This design was run with a modified .lib file in place of the original IHP SG13G2 PDK's. Gate delays, capacitances and power were changed (see the excerpt below), so these are not the results of the original IHP SG13G2. The PDK's .lef, .gds and wire RC files are unchanged.

**src/rtl/ram_pkg.sv**
```systemverilog
// rtl/ram_pkg.sv - shared encodings for the byte-enable dual-port RAM
package ram_pkg;

    typedef enum logic [0:0] {
        ST_CLEAR = 1'b0,
        ST_IDLE  = 1'b1
    } state_t;

    localparam int RDW_READ_FIRST  = 0;
    localparam int RDW_WRITE_FIRST = 1;

endpackage

```
**src/rtl/ram_be_merge.sv**
```systemverilog
// rtl/ram_be_merge.sv - byte-lane merge of a new word over an old word
module ram_be_merge #(
    parameter  int DATA_W = 32,
    parameter  int BYTE_W = 8,
    localparam int NLANE  = DATA_W / BYTE_W
) (
    input  logic [DATA_W-1:0] old_word,
    input  logic [DATA_W-1:0] new_word,
    input  logic [NLANE-1:0]  be,
    output logic [DATA_W-1:0] merged
);

    always_comb begin
        merged = old_word;
        for (int i = 0; i < NLANE; i++) begin
            if (be[i]) begin
                merged[i*BYTE_W +: BYTE_W] = new_word[i*BYTE_W +: BYTE_W];
            end
        end
    end

endmodule

```
**src/rtl/ram_dp_be_clr.sv**
```systemverilog
// rtl/ram_dp_be_clr.sv - simple dual-port RAM with byte enables and post-reset clear sweep
module ram_dp_be_clr
    import ram_pkg::*;
#(
    parameter  int DATA_W     = 32,
    parameter  int ADDR_W     = 6,
    parameter  int BYTE_W     = 8,
    parameter  int RDW_MODE   = 0,
    parameter  int CLR_ON_RST = 1,
    localparam int NLANE      = DATA_W / BYTE_W
) (
    input  logic              clk,
    input  logic              rst,
    input  logic              wr_en,
    input  logic [ADDR_W-1:0] wr_addr,
    input  logic [DATA_W-1:0] wr_data,
    input  logic [NLANE-1:0]  wr_be,
    input  logic              rd_en,
    input  logic [ADDR_W-1:0] rd_addr,
    output logic [DATA_W-1:0] rd_data,
    output logic              rd_valid,
    output logic              busy
);

    localparam int DEPTH = 2 ** ADDR_W;

    logic [DATA_W-1:0] mem [DEPTH];

    state_t            state, state_nxt;
    logic [ADDR_W-1:0] clr_ptr, clr_ptr_nxt;
    logic [DATA_W-1:0] merged;
    logic              collision;

    // One merge serves both paths: on a collision the old word of the
    // write address is the old word of the read address.
    ram_be_merge #(
        .DATA_W(DATA_W),
        .BYTE_W(BYTE_W)
    ) u_merge (
        .old_word(mem[wr_addr]),
        .new_word(wr_data),
        .be      (wr_be),
        .merged  (merged)
    );

    assign busy      = (state == ST_CLEAR);
    assign collision = rd_en && wr_en && (rd_addr == wr_addr);

    always_ff @(posedge clk or posedge rst) begin
        if (rst) begin
            state   <= (CLR_ON_RST != 0) ? ST_CLEAR : ST_IDLE;
            clr_ptr <= '0;
        end else begin
            state   <= state_nxt;
            clr_ptr <= clr_ptr_nxt;
        end
    end

    always_comb begin
        state_nxt   = state;
        clr_ptr_nxt = clr_ptr;
        if (state == ST_CLEAR) begin
            clr_ptr_nxt = clr_ptr + 1'b1;
            if (clr_ptr == {ADDR_W{1'b1}}) begin
                state_nxt = ST_IDLE;
            end
        end
    end

    // Array has no reset; the sweep owns the write port while busy.
    always_ff @(posedge clk) begin
        if (busy) begin
            mem[clr_ptr] <= '0;
        end else if (wr_en) begin
            mem[wr_addr] <= merged;
        end
    end

    always_ff @(posedge clk or posedge rst) begin
        if (rst) begin
            rd_data  <= '0;
            rd_valid <= 1'b0;
        end else if (busy) begin
            rd_valid <= 1'b0;
        end else if (rd_en) begin
            rd_valid <= 1'b1;
            if (RDW_MODE == RDW_WRITE_FIRST && collision) begin
                rd_data <= merged;
            end else begin
                rd_data <= mem[rd_addr];
            end
        end else begin
            rd_valid <= 1'b0;
        end
    end

endmodule

```
**config.mk**
```make
export PLATFORM = ihp-sg13g2
export DESIGN_NAME = ram_dp_be_clr
export DESIGN_NICKNAME = d
export VERILOG_FILES = /design/src/rtl/ram_pkg.sv /design/src/rtl/ram_be_merge.sv /design/src/rtl/ram_dp_be_clr.sv
export SDC_FILE = /design/constraint.sdc
export NUM_CORES = 2
export LEC_CHECK = 0
export BUFFER_PORTS_ARGS = -buffer_cell sg13g2_buf_2
export CORE_MARGIN = 20
export CORE_UTILIZATION = 34
export CTS_CLUSTER_SIZE = 5
export DETAILED_ROUTE_END_ITERATION = 8
export GPL_TIMING_DRIVEN = 0
export LIB_FILES = /design/modified/sg13g2_stdcell_typ_1p20V_25C.lib
export PLACE_DENSITY = 0.55
export SLEW_MARGIN = 15
export SYNTH_ARGS = -nofsm -noshare
export SYNTH_HDL_FRONTEND = slang
export SYNTH_SLANG_ARGS = --single-unit
```
**constraint.sdc**
```tcl
create_clock -name clk -period 1.37 [get_ports clk]
set_input_delay 0.137 -clock clk [delete_from_list [all_inputs] [get_ports clk]]
set_output_delay 0.137 -clock clk [all_outputs]
set_load 0.03 [all_outputs]
```
**ihp-sg13g2_excerpts/config.mk**
```make
# Excerpt of ihp-sg13g2/config.mk
# The design's config.mk overrides what is set with ?=.
export DONT_USE_CELLS += \
sg13g2_lgcp_1 \
sg13g2_sighold \
sg13g2_slgcp_1 \
sg13g2_dfrbp_2
export MIN_ROUTING_LAYER    ?= Metal2
export MAX_ROUTING_LAYER    ?= Metal5
```
**ihp-sg13g2_excerpts/tech.lef**
```lef
# Excerpt of ihp-sg13g2/lef/sg13g2_tech.lef
LAYER Metal1
  TYPE ROUTING ;
  DIRECTION HORIZONTAL ;
  PITCH 0.42 ;
  WIDTH 0.16 ;
END Metal1
LAYER Metal2
  TYPE ROUTING ;
  DIRECTION VERTICAL ;
  PITCH 0.48 ;
  WIDTH 0.20 ;
END Metal2
LAYER Metal3
  TYPE ROUTING ;
  DIRECTION HORIZONTAL ;
  PITCH 0.42 ;
  WIDTH 0.20 ;
END Metal3
LAYER Metal4
  TYPE ROUTING ;
  DIRECTION VERTICAL ;
  PITCH 0.48 ;
  WIDTH 0.20 ;
END Metal4
LAYER Metal5
  TYPE ROUTING ;
  DIRECTION HORIZONTAL ;
  PITCH 0.42 ;
  WIDTH 0.20 ;
END Metal5
# Excerpt of ihp-sg13g2/lef/sg13g2_stdcell.lef
SITE CoreSite
  CLASS CORE ;
  SIZE 0.48 BY 3.78 ;
END CoreSite
```
**ihp-sg13g2_excerpts/setRC.tcl**
```tcl
# Excerpt of ihp-sg13g2/setRC.tcl
# kohm/um and pF/um, for estimates until the routed wires are extracted.
set_layer_rc -layer Metal2 -resistance 2.53519E-03 -capacitance 1.69121E-04
set_layer_rc -layer Metal3 -resistance 1.54329E-03 -capacitance 1.82832E-04
set_layer_rc -layer Metal4 -resistance 6.31424E-04 -capacitance 1.66454E-04
set_layer_rc -layer Metal5 -resistance 6.84051E-04 -capacitance 8.57431E-05
set_wire_rc -signal -resistance 2.07259E-03 -capacitance 1.73072E-04
set_wire_rc -clock -resistance 2.48603E-03 -capacitance 1.44812E-04
```
**ihp-sg13g2_excerpts/modified/cells.lib**
```liberty
/* Modified .lib (not the original IHP SG13G2 values) */
/* An excerpt, not the whole library; the values are the modified ones that the flow read. Cells:
   for some kinds of gate, the type with the most total area after synthesis. Some cells of the
   worst setup path after synthesis are included. Delay tables are given for some arcs of that path,
   cut to the rows and columns near its slews and loads. Of an arc's conditions, only those that set
   its delay on the path are kept. The other tables are samples, cut to their first index points.
   Other cells, attributes and tables are omitted. */
/* /design/modified/sg13g2_stdcell_typ_1p20V_25C.lib (modified) */
library (sg13g2_stdcell_typ_1p20V_25C) {
  delay_model : table_lookup;
  capacitive_load_unit (1,pf);
  leakage_power_unit : "1pW";
  time_unit : "1ns";
  voltage_unit : "1V";
  nom_voltage : 1.2;
  power_lut_template (POWER_7x7ds1) {
    variable_1 : input_transition_time;
    variable_2 : total_output_net_capacitance;
  }
  lu_table_template (TIMING_DELAY_7x7ds1) {
    variable_1 : input_net_transition;
    variable_2 : total_output_net_capacitance;
  }
  power_lut_template (passive_POWER_7x1ds1) {
    variable_1 : input_transition_time;
  }
  cell (sg13g2_a221oi_1) {
    area : 14.5152;
    cell_leakage_power : 82.0851;
    pin (Y) {
      direction : "output";
      function : "!((A1*A2)+(B1*B2)+C1)";
      max_capacitance : 0.3;
      timing () {
        related_pin : "A1";
        timing_sense : negative_unate;
        timing_type : combinational;
        cell_rise (TIMING_DELAY_7x7ds1) {
          index_1 ("0.0186, 0.0966, 0.174");
          index_2 ("0.001, 0.0234, 0.039");
          values ( \
            "0.0726172, 0.208998, 0.302546", \
            "0.0918932, 0.229704, 0.323485", \
            "0.105271, 0.245312, 0.339292" \
          );
        }
      }
    }
    pin (A1) {
      direction : "input";
      capacitance : 0.00278856;
    }
    pin (A2) {
      direction : "input";
      capacitance : 0.00282232;
    }
    pin (B1) {
      direction : "input";
      capacitance : 0.00274906;
    }
    pin (B2) {
      direction : "input";
      capacitance : 0.00283935;
    }
    pin (C1) {
      direction : "input";
      capacitance : 0.00268455;
    }
  }
  cell (sg13g2_and2_1) {
    area : 9.072;
    cell_leakage_power : 96.327;
    pin (X) {
      direction : "output";
      function : "(A*B)";
      max_capacitance : 0.3;
      timing () {
        related_pin : "A";
        timing_sense : positive_unate;
        timing_type : combinational;
        cell_rise (TIMING_DELAY_7x7ds1) {
          index_1 ("0.0186, 0.0966");
          index_2 ("0.001, 0.0234");
          values ( \
            "0.051712, 0.105364", \
            "0.07682, 0.131231" \
          );
        }
      }
    }
    pin (A) {
      direction : "input";
      capacitance : 0.00246628;
    }
    pin (B) {
      direction : "input";
      capacitance : 0.00246004;
    }
  }
  cell (sg13g2_buf_4) {
    area : 14.5152;
    cell_leakage_power : 205.786;
    pin (X) {
      direction : "output";
      function : "A";
      max_capacitance : 1.2;
      timing () {
        related_pin : "A";
        timing_sense : positive_unate;
        timing_type : combinational;
        cell_rise (TIMING_DELAY_7x7ds1) {
          index_1 ("0.0186, 0.0966, 0.174");
          index_2 ("0.001, 0.0936");
          values ( \
            "0.041809, 0.0864185", \
            "0.0664116, 0.111719", \
            "0.0838207, 0.130587" \
          );
        }
      }
      internal_power () {
        related_pin : "A";
        rise_power (POWER_7x7ds1) {
          index_1 ("0.0186, 0.0966");
          index_2 ("0.001, 0.0936, 0.156");
          values ( \
            "0.0252933, 0.0277904, 0.0279892", \
            "0.0249227, 0.0266642, 0.0270946" \
          );
        }
      }
    }
    pin (A) {
      direction : "input";
      capacitance : 0.00418343;
    }
  }
  cell (sg13g2_dfrbpq_1) {
    area : 48.9888;
    cell_leakage_power : 505.411;
    pin (Q) {
      direction : "output";
      function : "IQ";
      max_capacitance : 0.3;
      timing () {
        related_pin : "CLK";
        timing_sense : non_unate;
        timing_type : rising_edge;
        cell_rise (TIMING_DELAY_7x7ds1) {
          index_1 ("0.0186, 0.0966");
          index_2 ("0.001, 0.0234, 0.039");
          values ( \
            "0.0844085, 0.11964, 0.143031", \
            "0.104697, 0.140239, 0.163692" \
          );
        }
      }
    }
    pin (CLK) {
      direction : "input";
      capacitance : 0.00210496;
      internal_power () {
        rise_power (passive_POWER_7x1ds1) {
          index_1 ("0.0186, 0.0966");
          values ( \
            "0.0112677, 0.0108737" \
          );
        }
      }
    }
    pin (D) {
      direction : "input";
      capacitance : 0.00107891;
    }
    pin (RESET_B) {
      direction : "input";
      capacitance : 0.00386586;
    }
    ff (IQ,IQN) {
      clear : "RESET_B'";
      clocked_on : "CLK";
      next_state : "D";
    }
  }
  cell (sg13g2_inv_1) {
    area : 5.4432;
    cell_leakage_power : 40.322;
    pin (Y) {
      direction : "output";
      function : "!(A)";
      max_capacitance : 0.3;
      timing () {
        related_pin : "A";
        timing_sense : negative_unate;
        timing_type : combinational;
        cell_rise (TIMING_DELAY_7x7ds1) {
          index_1 ("0.0186, 0.0966, 0.174");
          index_2 ("0.001, 0.0234");
          values ( \
            "0.0176856, 0.0730113", \
            "0.0342567, 0.109546", \
            "0.042535, 0.138486" \
          );
        }
      }
    }
    pin (A) {
      direction : "input";
      capacitance : 0.00217926;
    }
  }
  cell (sg13g2_mux2_1) {
    area : 18.144;
    cell_leakage_power : 157.657;
    pin (X) {
      direction : "output";
      function : "(!S*A0)+(S*A1)";
      max_capacitance : 0.3;
      timing () {
        related_pin : "S";
        timing_sense : negative_unate;
        timing_type : combinational;
        when : "(A0 * !A1)";
        cell_fall (TIMING_DELAY_7x7ds1) {
          index_1 ("0.0186, 0.0966");
          index_2 ("0.001, 0.0234");
          values ( \
            "0.0776199, 0.114623", \
            "0.0963155, 0.133278" \
          );
        }
      }
      internal_power () {
        related_pin : "S";
        rise_power (POWER_7x7ds1) {
          index_1 ("0.0186, 0.0966, 0.174");
          index_2 ("0.001, 0.0234, 0.039");
          values ( \
            "0.00916754, 0.00955194, 0.00957972", \
            "0.00907528, 0.0094402, 0.00949918", \
            "0.00904377, 0.00933718, 0.00939939" \
          );
        }
      }
    }
    pin (A0) {
      direction : "input";
      capacitance : 0.00211322;
    }
    pin (A1) {
      direction : "input";
      capacitance : 0.0021923;
    }
    pin (S) {
      direction : "input";
      capacitance : 0.00383824;
    }
  }
  cell (sg13g2_nand2_2) {
    area : 10.8864;
    pin (Y) {
      direction : "output";
      function : "!(A*B)";
      max_capacitance : 0.6;
      timing () {
        related_pin : "B";
        timing_sense : negative_unate;
        timing_type : combinational;
        cell_fall (TIMING_DELAY_7x7ds1) {
          index_1 ("0.0186, 0.0966");
          index_2 ("0.001, 0.0468, 0.078");
          values ( \
            "0.0211301, 0.0839065, 0.125797", \
            "0.036134, 0.107196, 0.149537" \
          );
        }
      }
    }
    pin (A) {
      direction : "input";
      capacitance : 0.00547979;
    }
    pin (B) {
      direction : "input";
      capacitance : 0.00559887;
    }
  }
  cell (sg13g2_nand2b_1) {
    area : 9.072;
    cell_leakage_power : 77.1708;
    pin (Y) {
      direction : "output";
      function : "!(!A_N*B)";
      max_capacitance : 0.3;
    }
    pin (A_N) {
      direction : "input";
      capacitance : 0.00219734;
    }
    pin (B) {
      direction : "input";
      capacitance : 0.00296486;
    }
  }
  cell (sg13g2_nor2_1) {
    area : 7.2576;
    cell_leakage_power : 77.9481;
    pin (Y) {
      direction : "output";
      function : "!(A+B)";
      max_capacitance : 0.3;
    }
    pin (A) {
      direction : "input";
      capacitance : 0.00270621;
    }
    pin (B) {
      direction : "input";
      capacitance : 0.00259796;
    }
  }
  cell (sg13g2_nor2_2) {
    area : 10.8864;
    pin (Y) {
      direction : "output";
      function : "!(A+B)";
      max_capacitance : 0.3;
      timing () {
        related_pin : "A";
        timing_sense : negative_unate;
        timing_type : combinational;
        cell_rise (TIMING_DELAY_7x7ds1) {
          index_1 ("0.0186, 0.0966, 0.174");
          index_2 ("0.001, 0.0234");
          values ( \
            "0.0256065, 0.069032", \
            "0.0407733, 0.0889837", \
            "0.0484838, 0.104475" \
          );
        }
      }
    }
    pin (A) {
      direction : "input";
      capacitance : 0.00516495;
    }
    pin (B) {
      direction : "input";
      capacitance : 0.00498784;
    }
  }
  cell (sg13g2_o21ai_1) {
    area : 9.072;
    cell_leakage_power : 91.1808;
    pin (Y) {
      direction : "output";
      function : "!((A1+A2)*B1)";
      max_capacitance : 0.3;
      timing () {
        related_pin : "A1";
        timing_sense : negative_unate;
        timing_type : combinational;
        cell_rise (TIMING_DELAY_7x7ds1) {
          index_1 ("0.0186, 0.0966, 0.174");
          index_2 ("0.001, 0.0234");
          values ( \
            "0.0494627, 0.165484", \
            "0.0705577, 0.189464", \
            "0.0842742, 0.209986" \
          );
        }
      }
    }
    pin (A1) {
      direction : "input";
      capacitance : 0.00323669;
    }
    pin (A2) {
      direction : "input";
      capacitance : 0.00320698;
    }
    pin (B1) {
      direction : "input";
      capacitance : 0.00308124;
    }
  }
  cell (sg13g2_or2_1) {
    area : 9.072;
    cell_leakage_power : 79.2775;
    pin (X) {
      direction : "output";
      function : "(A+B)";
      max_capacitance : 0.3;
      timing () {
        related_pin : "B";
        timing_sense : positive_unate;
        timing_type : combinational;
        cell_fall (TIMING_DELAY_7x7ds1) {
          index_1 ("0.0186, 0.0966");
          index_2 ("0.001, 0.0234, 0.039");
          values ( \
            "0.047309, 0.0829373, 0.102658", \
            "0.0648874, 0.100992, 0.120891" \
          );
        }
      }
    }
    pin (A) {
      direction : "input";
      capacitance : 0.00222187;
    }
    pin (B) {
      direction : "input";
      capacitance : 0.00206741;
    }
  }
  cell (sg13g2_tiehi) {
    area : 7.2576;
    cell_leakage_power : 48.7755;
    pin (L_HI) {
      direction : "output";
      function : "1";
    }
  }
  cell (sg13g2_xnor2_1) {
    area : 14.5152;
    cell_leakage_power : 198.662;
    pin (Y) {
      direction : "output";
      function : "!(A^B)";
      max_capacitance : 0.3;
      timing () {
        related_pin : "A";
        timing_sense : non_unate;
        timing_type : combinational;
        cell_rise (TIMING_DELAY_7x7ds1) {
          index_1 ("0.0186, 0.0966, 0.174");
          index_2 ("0.001, 0.0234, 0.039");
          values ( \
            "0.0364454, 0.124898, 0.185152", \
            "0.0548983, 0.146451, 0.206949", \
            "0.0663616, 0.165066, 0.226087" \
          );
        }
      }
    }
    pin (A) {
      direction : "input";
      capacitance : 0.00573423;
    }
    pin (B) {
      direction : "input";
      capacitance : 0.00519008;
    }
  }
}
```
The following results are with the modified .lib, not the original.
* Yosys cells after proc, flatten, opt, wreduce, memory -nomap -nowiden
Memory sizes are Yosys's and may differ from the RTL's. A register that Yosys moved wholly into a read port is not among the register bits. Index checks and enable logic that the tools add are counted.
Cells by class: add/subtract/negate cells 1, equal/unequal tests 5, mux-type cells 15, bitwise gates (word level) 1, reduce and logical (&&, ||, !) cells 6
Operators by type and width (count):
- $mux 32 | 1
- $mux 8 | 4
- $reduce_or 32->1 | 1
- $reduce_and 2->1 | 5
- $mux 1 | 8
- $add 6x1->6 const B | 1
- $eq 6x6->1 const B | 1
- $mux 6 | 1
- $mux 4 | 1
- $ne 1x1->1 const B | 4
- $not 1->1 | 1
Storage, ports and cells: register bits 8, memory bits (writable) 2048, bits of input ports 52, output and inout bits 34, word-level logic and storage cells 32, memories 1
Memories:
- mem | words 64, width 32, read ports 1, clocked after Yosys merged registers in 1, write ports 1, RTL line ram_dp_be_clr.sv:27 | logic [DATA_W-1:0] mem [DEPTH];

* Longest topological paths before layout
word-level depth 6, depth in mapped cells 13

* Hierarchy
A second synthesis with hierarchy kept.
Second synthesis, totals: cell total of the unflattened synthesis 8499, area total of the unflattened synthesis 208802.6 sq um
Modules (own cells, without submodules):
- ram_dp_be_clr | times used 1, cells an instance 8467, area an instance 208222.0 sq um, seq. area each 102288.6 sq um
- ram_be_merge | times used 1, cells an instance 32, area an instance 580.6 sq um, seq. area each 0.0 sq um

* Worst setup path after synthesis
OpenSTA, ideal clock, no wires.
kind input to register, start input wr_en, end memory mem[32][12], setup time 0.063 ns, arrival time 0.794 ns, data required time 1.307 ns, setup slack 0.513 ns, cell stages on the path 13, cell sequence buf_4 -> nand2_2 -> nor2_2 -> buf_8 -> mux2_1 -> buf_4 -> buf_16 -> or2_1 -> buf_8 -> buf_16 -> nor2_2 -> buf_8 -> mux2_1
On the way: cells in the longest elaborated chain, start to end 6, elaborated cells between the ends (all ways) 11, classes of those cells 6 x mux; 5 x reduce/logical
Ends and longest elaborated chain:
- from (decl) | RTL line ram_dp_be_clr.sv:14 | input logic wr_en,
- $mux 1 * | RTL line ram_dp_be_clr.sv:74 | end else if (wr_en) begin
- $mux 1 * | RTL line ram_dp_be_clr.sv:72 | if (busy) begin
- $mux 1 (implied by the code) * | RTL line ram_dp_be_clr.sv:75 | mem[wr_addr] <= merged;
- $reduce_and 2->1 (no source line)
- $reduce_or 32->1 (no source line)
- $mux 32 (no source line) (tied with other cells)
- to (decl) | RTL line ram_dp_be_clr.sv:27
Every way passes the cells marked *; elsewhere a longest branch is shown, timed or not.

* The excerpt's cells in the synthesized netlist
Instances and area:
- dfrbpq_1 | count 2088, area 102288.6 sq um
- mux2_1 | count 2087, area 37866.5 sq um
- buf_4 | count 322, area 4673.9 sq um
- o21ai_1 | count 156, area 1415.2 sq um
- nor2_1 | count 183, area 1328.1 sq um
- nand2b_1 | count 145, area 1315.4 sq um
- a221oi_1 | count 32, area 464.5 sq um
- and2_1 | count 43, area 390.1 sq um
- nor2_2 | count 25, area 272.2 sq um
- or2_1 | count 23, area 208.7 sq um
- xnor2_1 | count 4, area 58.1 sq um
- inv_1 | count 7, area 38.1 sq um
- nand2_2 | count 3, area 32.7 sq um
- tiehi | count 1, area 7.3 sq um
- other types (21) | count 1469, area 30846.8 sq um
- total | count 6588, area 181206.2 sq um

* Slew, load and delay along the worst setup path after synthesis
OpenSTA, ideal clock, no wires.
Start of the path: kind input to register, input arrival 0.1370 ns
Arc by arc:
- buf_4 | arc A->X, edges rise->rise, input slew 0.0000 ns, load 0.0171 pF, arc delay 0.0436 ns, arrival at the output 0.1806 ns
- nand2_2 | arc B->Y, edges rise->fall, input slew 0.0199 ns, load 0.0101 pF, arc delay 0.0339 ns, arrival at the output 0.2146 ns
- nor2_2 | arc A->Y, edges fall->rise, input slew 0.0263 ns, load 0.0098 pF, arc delay 0.0444 ns, arrival at the output 0.2590 ns
- buf_8 | arc A->X, edges rise->rise, input slew 0.0380 ns, load 0.0563 pF, arc delay 0.0514 ns, arrival at the output 0.3103 ns
- mux2_1 | arc S->X, edges rise->fall, input slew 0.0247 ns, load 0.0040 pF, arc delay 0.0840 ns, arrival at the output 0.3944 ns
- buf_4 | arc A->X, edges fall->fall, input slew 0.0214 ns, load 0.0230 pF, arc delay 0.0466 ns, arrival at the output 0.4410 ns
- buf_16 | arc A->X, edges fall->fall, input slew 0.0192 ns, load 0.0234 pF, arc delay 0.0398 ns, arrival at the output 0.4808 ns
- or2_1 | arc B->X, edges fall->fall, input slew 0.0120 ns, load 0.0095 pF, arc delay 0.0594 ns, arrival at the output 0.5401 ns
- buf_8 | arc A->X, edges fall->fall, input slew 0.0259 ns, load 0.0336 pF, arc delay 0.0460 ns, arrival at the output 0.5862 ns
- buf_16 | arc A->X, edges fall->fall, input slew 0.0167 ns, load 0.0517 pF, arc delay 0.0420 ns, arrival at the output 0.6282 ns
- nor2_2 | arc A->Y, edges fall->rise, input slew 0.0151 ns, load 0.0098 pF, arc delay 0.0420 ns, arrival at the output 0.6702 ns
- buf_8 | arc A->X, edges rise->rise, input slew 0.0410 ns, load 0.0310 pF, arc delay 0.0463 ns, arrival at the output 0.7165 ns
- mux2_1 | arc S->X, edges rise->fall, input slew 0.0176 ns, load 0.0011 pF, arc delay 0.0775 ns, arrival at the output 0.7940 ns
At the end point: arrival time 0.7940 ns, data required time 1.3070 ns, setup slack 0.5130 ns

The following results are with the modified .lib, not the original.
==> impl_metrics.json <==
{
  "r2r-start": "state",
  "worstSetupEndpointType": "flip-flop",
  "layout-drive-gt1-share_pct": 17.15,
  "timing.final.ws_setup_ns": -0.1857,
  "hold_violations": 0,
  "io_pins": 86,
  "slowest_stage": "buf_1",
  "drt_wl_total_mm": 698.1,
  "cpPeakStageDelay_ns": 0.28,
  "htree_levels": 6,
  "synth_top_area_share_pct": 56.45,
  "grt_pass1_vias": 68130,
  "portBuffers": 74,
  "drt_first_pass_iters": 5,
  "cpMostUsedCell": "buf_2",
  "antenna_found_initial": 29,
  "yosysMostFrequentCell": "dfrbpq_1",
  "cp.depth": 11,
  "finalInstanceArea_mm2": 0.2261,
  "synth_area_mm2": 0.1812,
  "powerDensity_mw_per_mm2": 850.2,
  "relSlewSlack_pct": 72.20,
  "cp_max_fo": 8,
  "required_ns": 1.57,
  "post-place-ws_ns": -2.005,
  "grt_pass1_wl_mm": 870.0,
  "r2r_end": "mem[5][7]",
  "setup_violations": 30,
  "crit_chain": "buf_4 -> buf_2 -> buf_2 -> buf_2 -> buf_2 -> buf_1 -> buf_2 -> buf_2 -> a21oi_1 -> o21ai_1 -> nor4_1",
  "ys_seq_area_share_pct": 56.45,
  "cts.sinks": 2088,
  "cts_tree": "done",
  "arrival_ns": 1.75,
  "ir_drop_v": 0.02532,
  "cp_top_family": "buffers and inverters",
  "ys_ff_latch": 2088,
  "grt_usage_pct": 14.67,
  "die_y_um": 770.0,
  "yosys.area.top_type": "dfrbpq_1",
  "clockBufferDepth": 4,
  "via_per_inst": 7.007,
  "vias": 68122,
  "placed_area_mm2": 0.2001,
  "syn_area_per_cell_um2": 27.51,
  "clock_latency_ns": 0.27,
  "fp.coreArea_mm2": 0.5295,
  "tightest_slew_ns": 0.6969,
  "synth_area_leaders": "dfrbpq_1 (56%), mux2_1 (21%), mux4_1 (12%)",
  "ant_nets": 0,
  "rrSetupSlack_ns": 0.04,
  "clk_pin_slew_ns": 0.01,
  "worst-setup-path-type": "in2reg",
  "ys_top_cells_by_count": "dfrbpq_1 (2,088), mux2_1 (2,087), mux4_1 (551), buf_4 (322), buf_2 (314)",
  "root_buffer": "buf_16",
  "tap-cell-count": 0,
  "fmax_ghz": 0.6428,
  "reg2reg_depth": 16,
  "grt-ovfl-total": 0,
  "initial_core_util_pct": 34.22,
  "final_util_pct": 42.71,
  "fin_crit_ns": 1.556,
  "fin_nets": 9742,
  "drc_errors": 0,
  "crit_start": "rd_addr[4]",
  "rsz0062_at_grt": "no",
  "dpl.hpwl_mm": 533.7,
  "worstSetupStartpointType": "input port",
  "synth.distinct_cells": 35,
  "timing.final.crit_share_pct": 113.6,
  "maxCapViolCount": 0,
  "outcome": "finished with violations",
  "netlist_instances": 6588,
  "globalplace.congestion": 0.5312,
  "path_buf_inv": 8,
  "drv_slew": 0,
  "rows": 192,
  "die_area_mm2": 0.5930,
  "violations": "negative setup slack",
  "wl_per_cell_um": 71.81,
  "area_delta_synth_final_pct": 24.80,
  "drv_fanout": 0,
  "hold_path_class": "reg2reg",
  "die_w_um": 770.0,
  "crit_end": "rd_data[26]",
  "skew_ns": 0.01252,
  "cts-buffers-inserted": 491,
  "drt-initial-drc-count": 6581,
  "leakage_nw": 17170,
  "grt_max_degree": 9,
  "yosysWarnings": 1,
  "ys.flop_type": "dfrbpq_1",
  "finalPower_mw": 192.3
}
[metal layers]
| layer | vias to the layer above | part of all wire [%] | wire [µm] | global-route usage, % |
|---|---|---|---|---|
| Metal5 | - | 1.8 | 12680 | 0.7901 |
| Metal4 | 424 | 8.0 | 56110 | 2.848 |
| Metal3 | 3297 | 47 | 327600 | 25.31 |
| Metal2 | 33887 | 43 | 301800 | 30.25 |
| Metal1 | 30514 | - | - | - |
[through the flow]
step                      setup TNS, ns  std cells  hold slack, ns
after floorplan                       0       8635          0.1556
after CTS                      -0.01610       9718         0.01048
after detailed placement        -775.93       9158          0.1607
after global routing                  0       9720         0.01640
after global placement           -20.62       8709          0.1601
final                            -2.627       9722          0.1615
[logic make-up (layout without fill, tap and decap cells)]
| logic type | after synthesis | after routing | synth area share [%] |
|---|---|---|---|
| xor+xnor | 6 | 6 | 0.04806 |
| simple gates | 754 | 754 | 3.565 |
| compound gates | 289 | 289 | 1.635 |
| mux | 2638 | 2638 | 32.48 |
| flops | 2088 | 2088 | 56.45 |
| other cells | 1 | 2051 | 0.004005 |
| buf+inv | 812 | 1896 | 5.816 |
[how the worst min path moves through the flow]
stage,endpoint,cells after the start,start
2_1_floorplan,mem[11][10],1,mem[11][10]
3_3_place_gp,mem[35][22],1,mem[35][22]
3_5_place_dp,mem[9][11],1,mem[9][11]
5_1_grt,mem[31][15],5,wr_data[15]
6_report,mem[2][30],1,mem[2][30]
4_1_cts,mem[31][15],5,wr_data[15]
[where the power goes]
| group | internal (mW) | switching, mW | total, mW |
|---|---|---|---|
| Clock | 77.9 | 23.7 | 102 |
| Combinational | 2.48 | 3.63 | 6.11 |
| Sequential | 84.6 | 0 | 84.6 |
| Total | 165 | 27.3 | 192 |
[sequential cells by signal, summed over array words and instances (netlist names)]
register and count:
mem 2048, rd_data 32, clr_ptr 6, rd_valid 1, state 1
[layout by cell type (no fill, tap or decap), drive strengths merged, types with 9 or more instances in the layout]
cell type / Yosys / layout
inv: 8 / 9
nand3: 44 / 44
mux2: 2087 / 2087
nor4: 34 / 34
nor2: 208 / 208
and2: 43 / 43
or2: 23 / 23
a221oi: 32 / 32
buf: 804 / 1858
o21ai: 156 / 156
tiehi: 1 / 2048
dlygate4sd3: 0 / 29
mux4: 551 / 551
a22oi: 42 / 42
nor3: 46 / 46
a21o: 15 / 15
nand2: 175 / 175
a21oi: 44 / 44
nor2b: 25 / 25
nand2b: 145 / 145
dfrbpq: 2088 / 2088
[worst register-to-register path: stages (launching register included)]
cell	delay [ns]
dfrbpq_1	0.10
buf_8	0.05
nand2_2	0.04
nor2_2	0.05
buf_8	0.04
buf_4	0.08
buf_8	0.05
buf_4	0.07
buf_8	0.06
buf_4	0.08
buf_8	0.07
and2_1	0.07
buf_4	0.05
buf_1	0.13
buf_2	0.12
buf_2	0.13
mux2_1	0.09
[repair_timing]
item                                    in CTS  in global routing
endpoints found under the setup margin    1887                829
cloned                                       0                  0
hold buffers                                29                  0
resized for setup                          343                111
setup buffers                               11                  1
hold endpoints to repair                    77                  0
pin swaps                                   13                 11
[area by class of cell]
class	instances	area, µm²
timing repair buffer	563	5940
antenna	3	16.33
buffer	803	10910
tie	2048	14860
multi-input combinational	3687	68440
sequential	2088	102300
fill	29758	303400
inverter	8	45.36
clock inverter	1	7.258
clock buffer	521	23630
(Power assumes the default switching activity.)
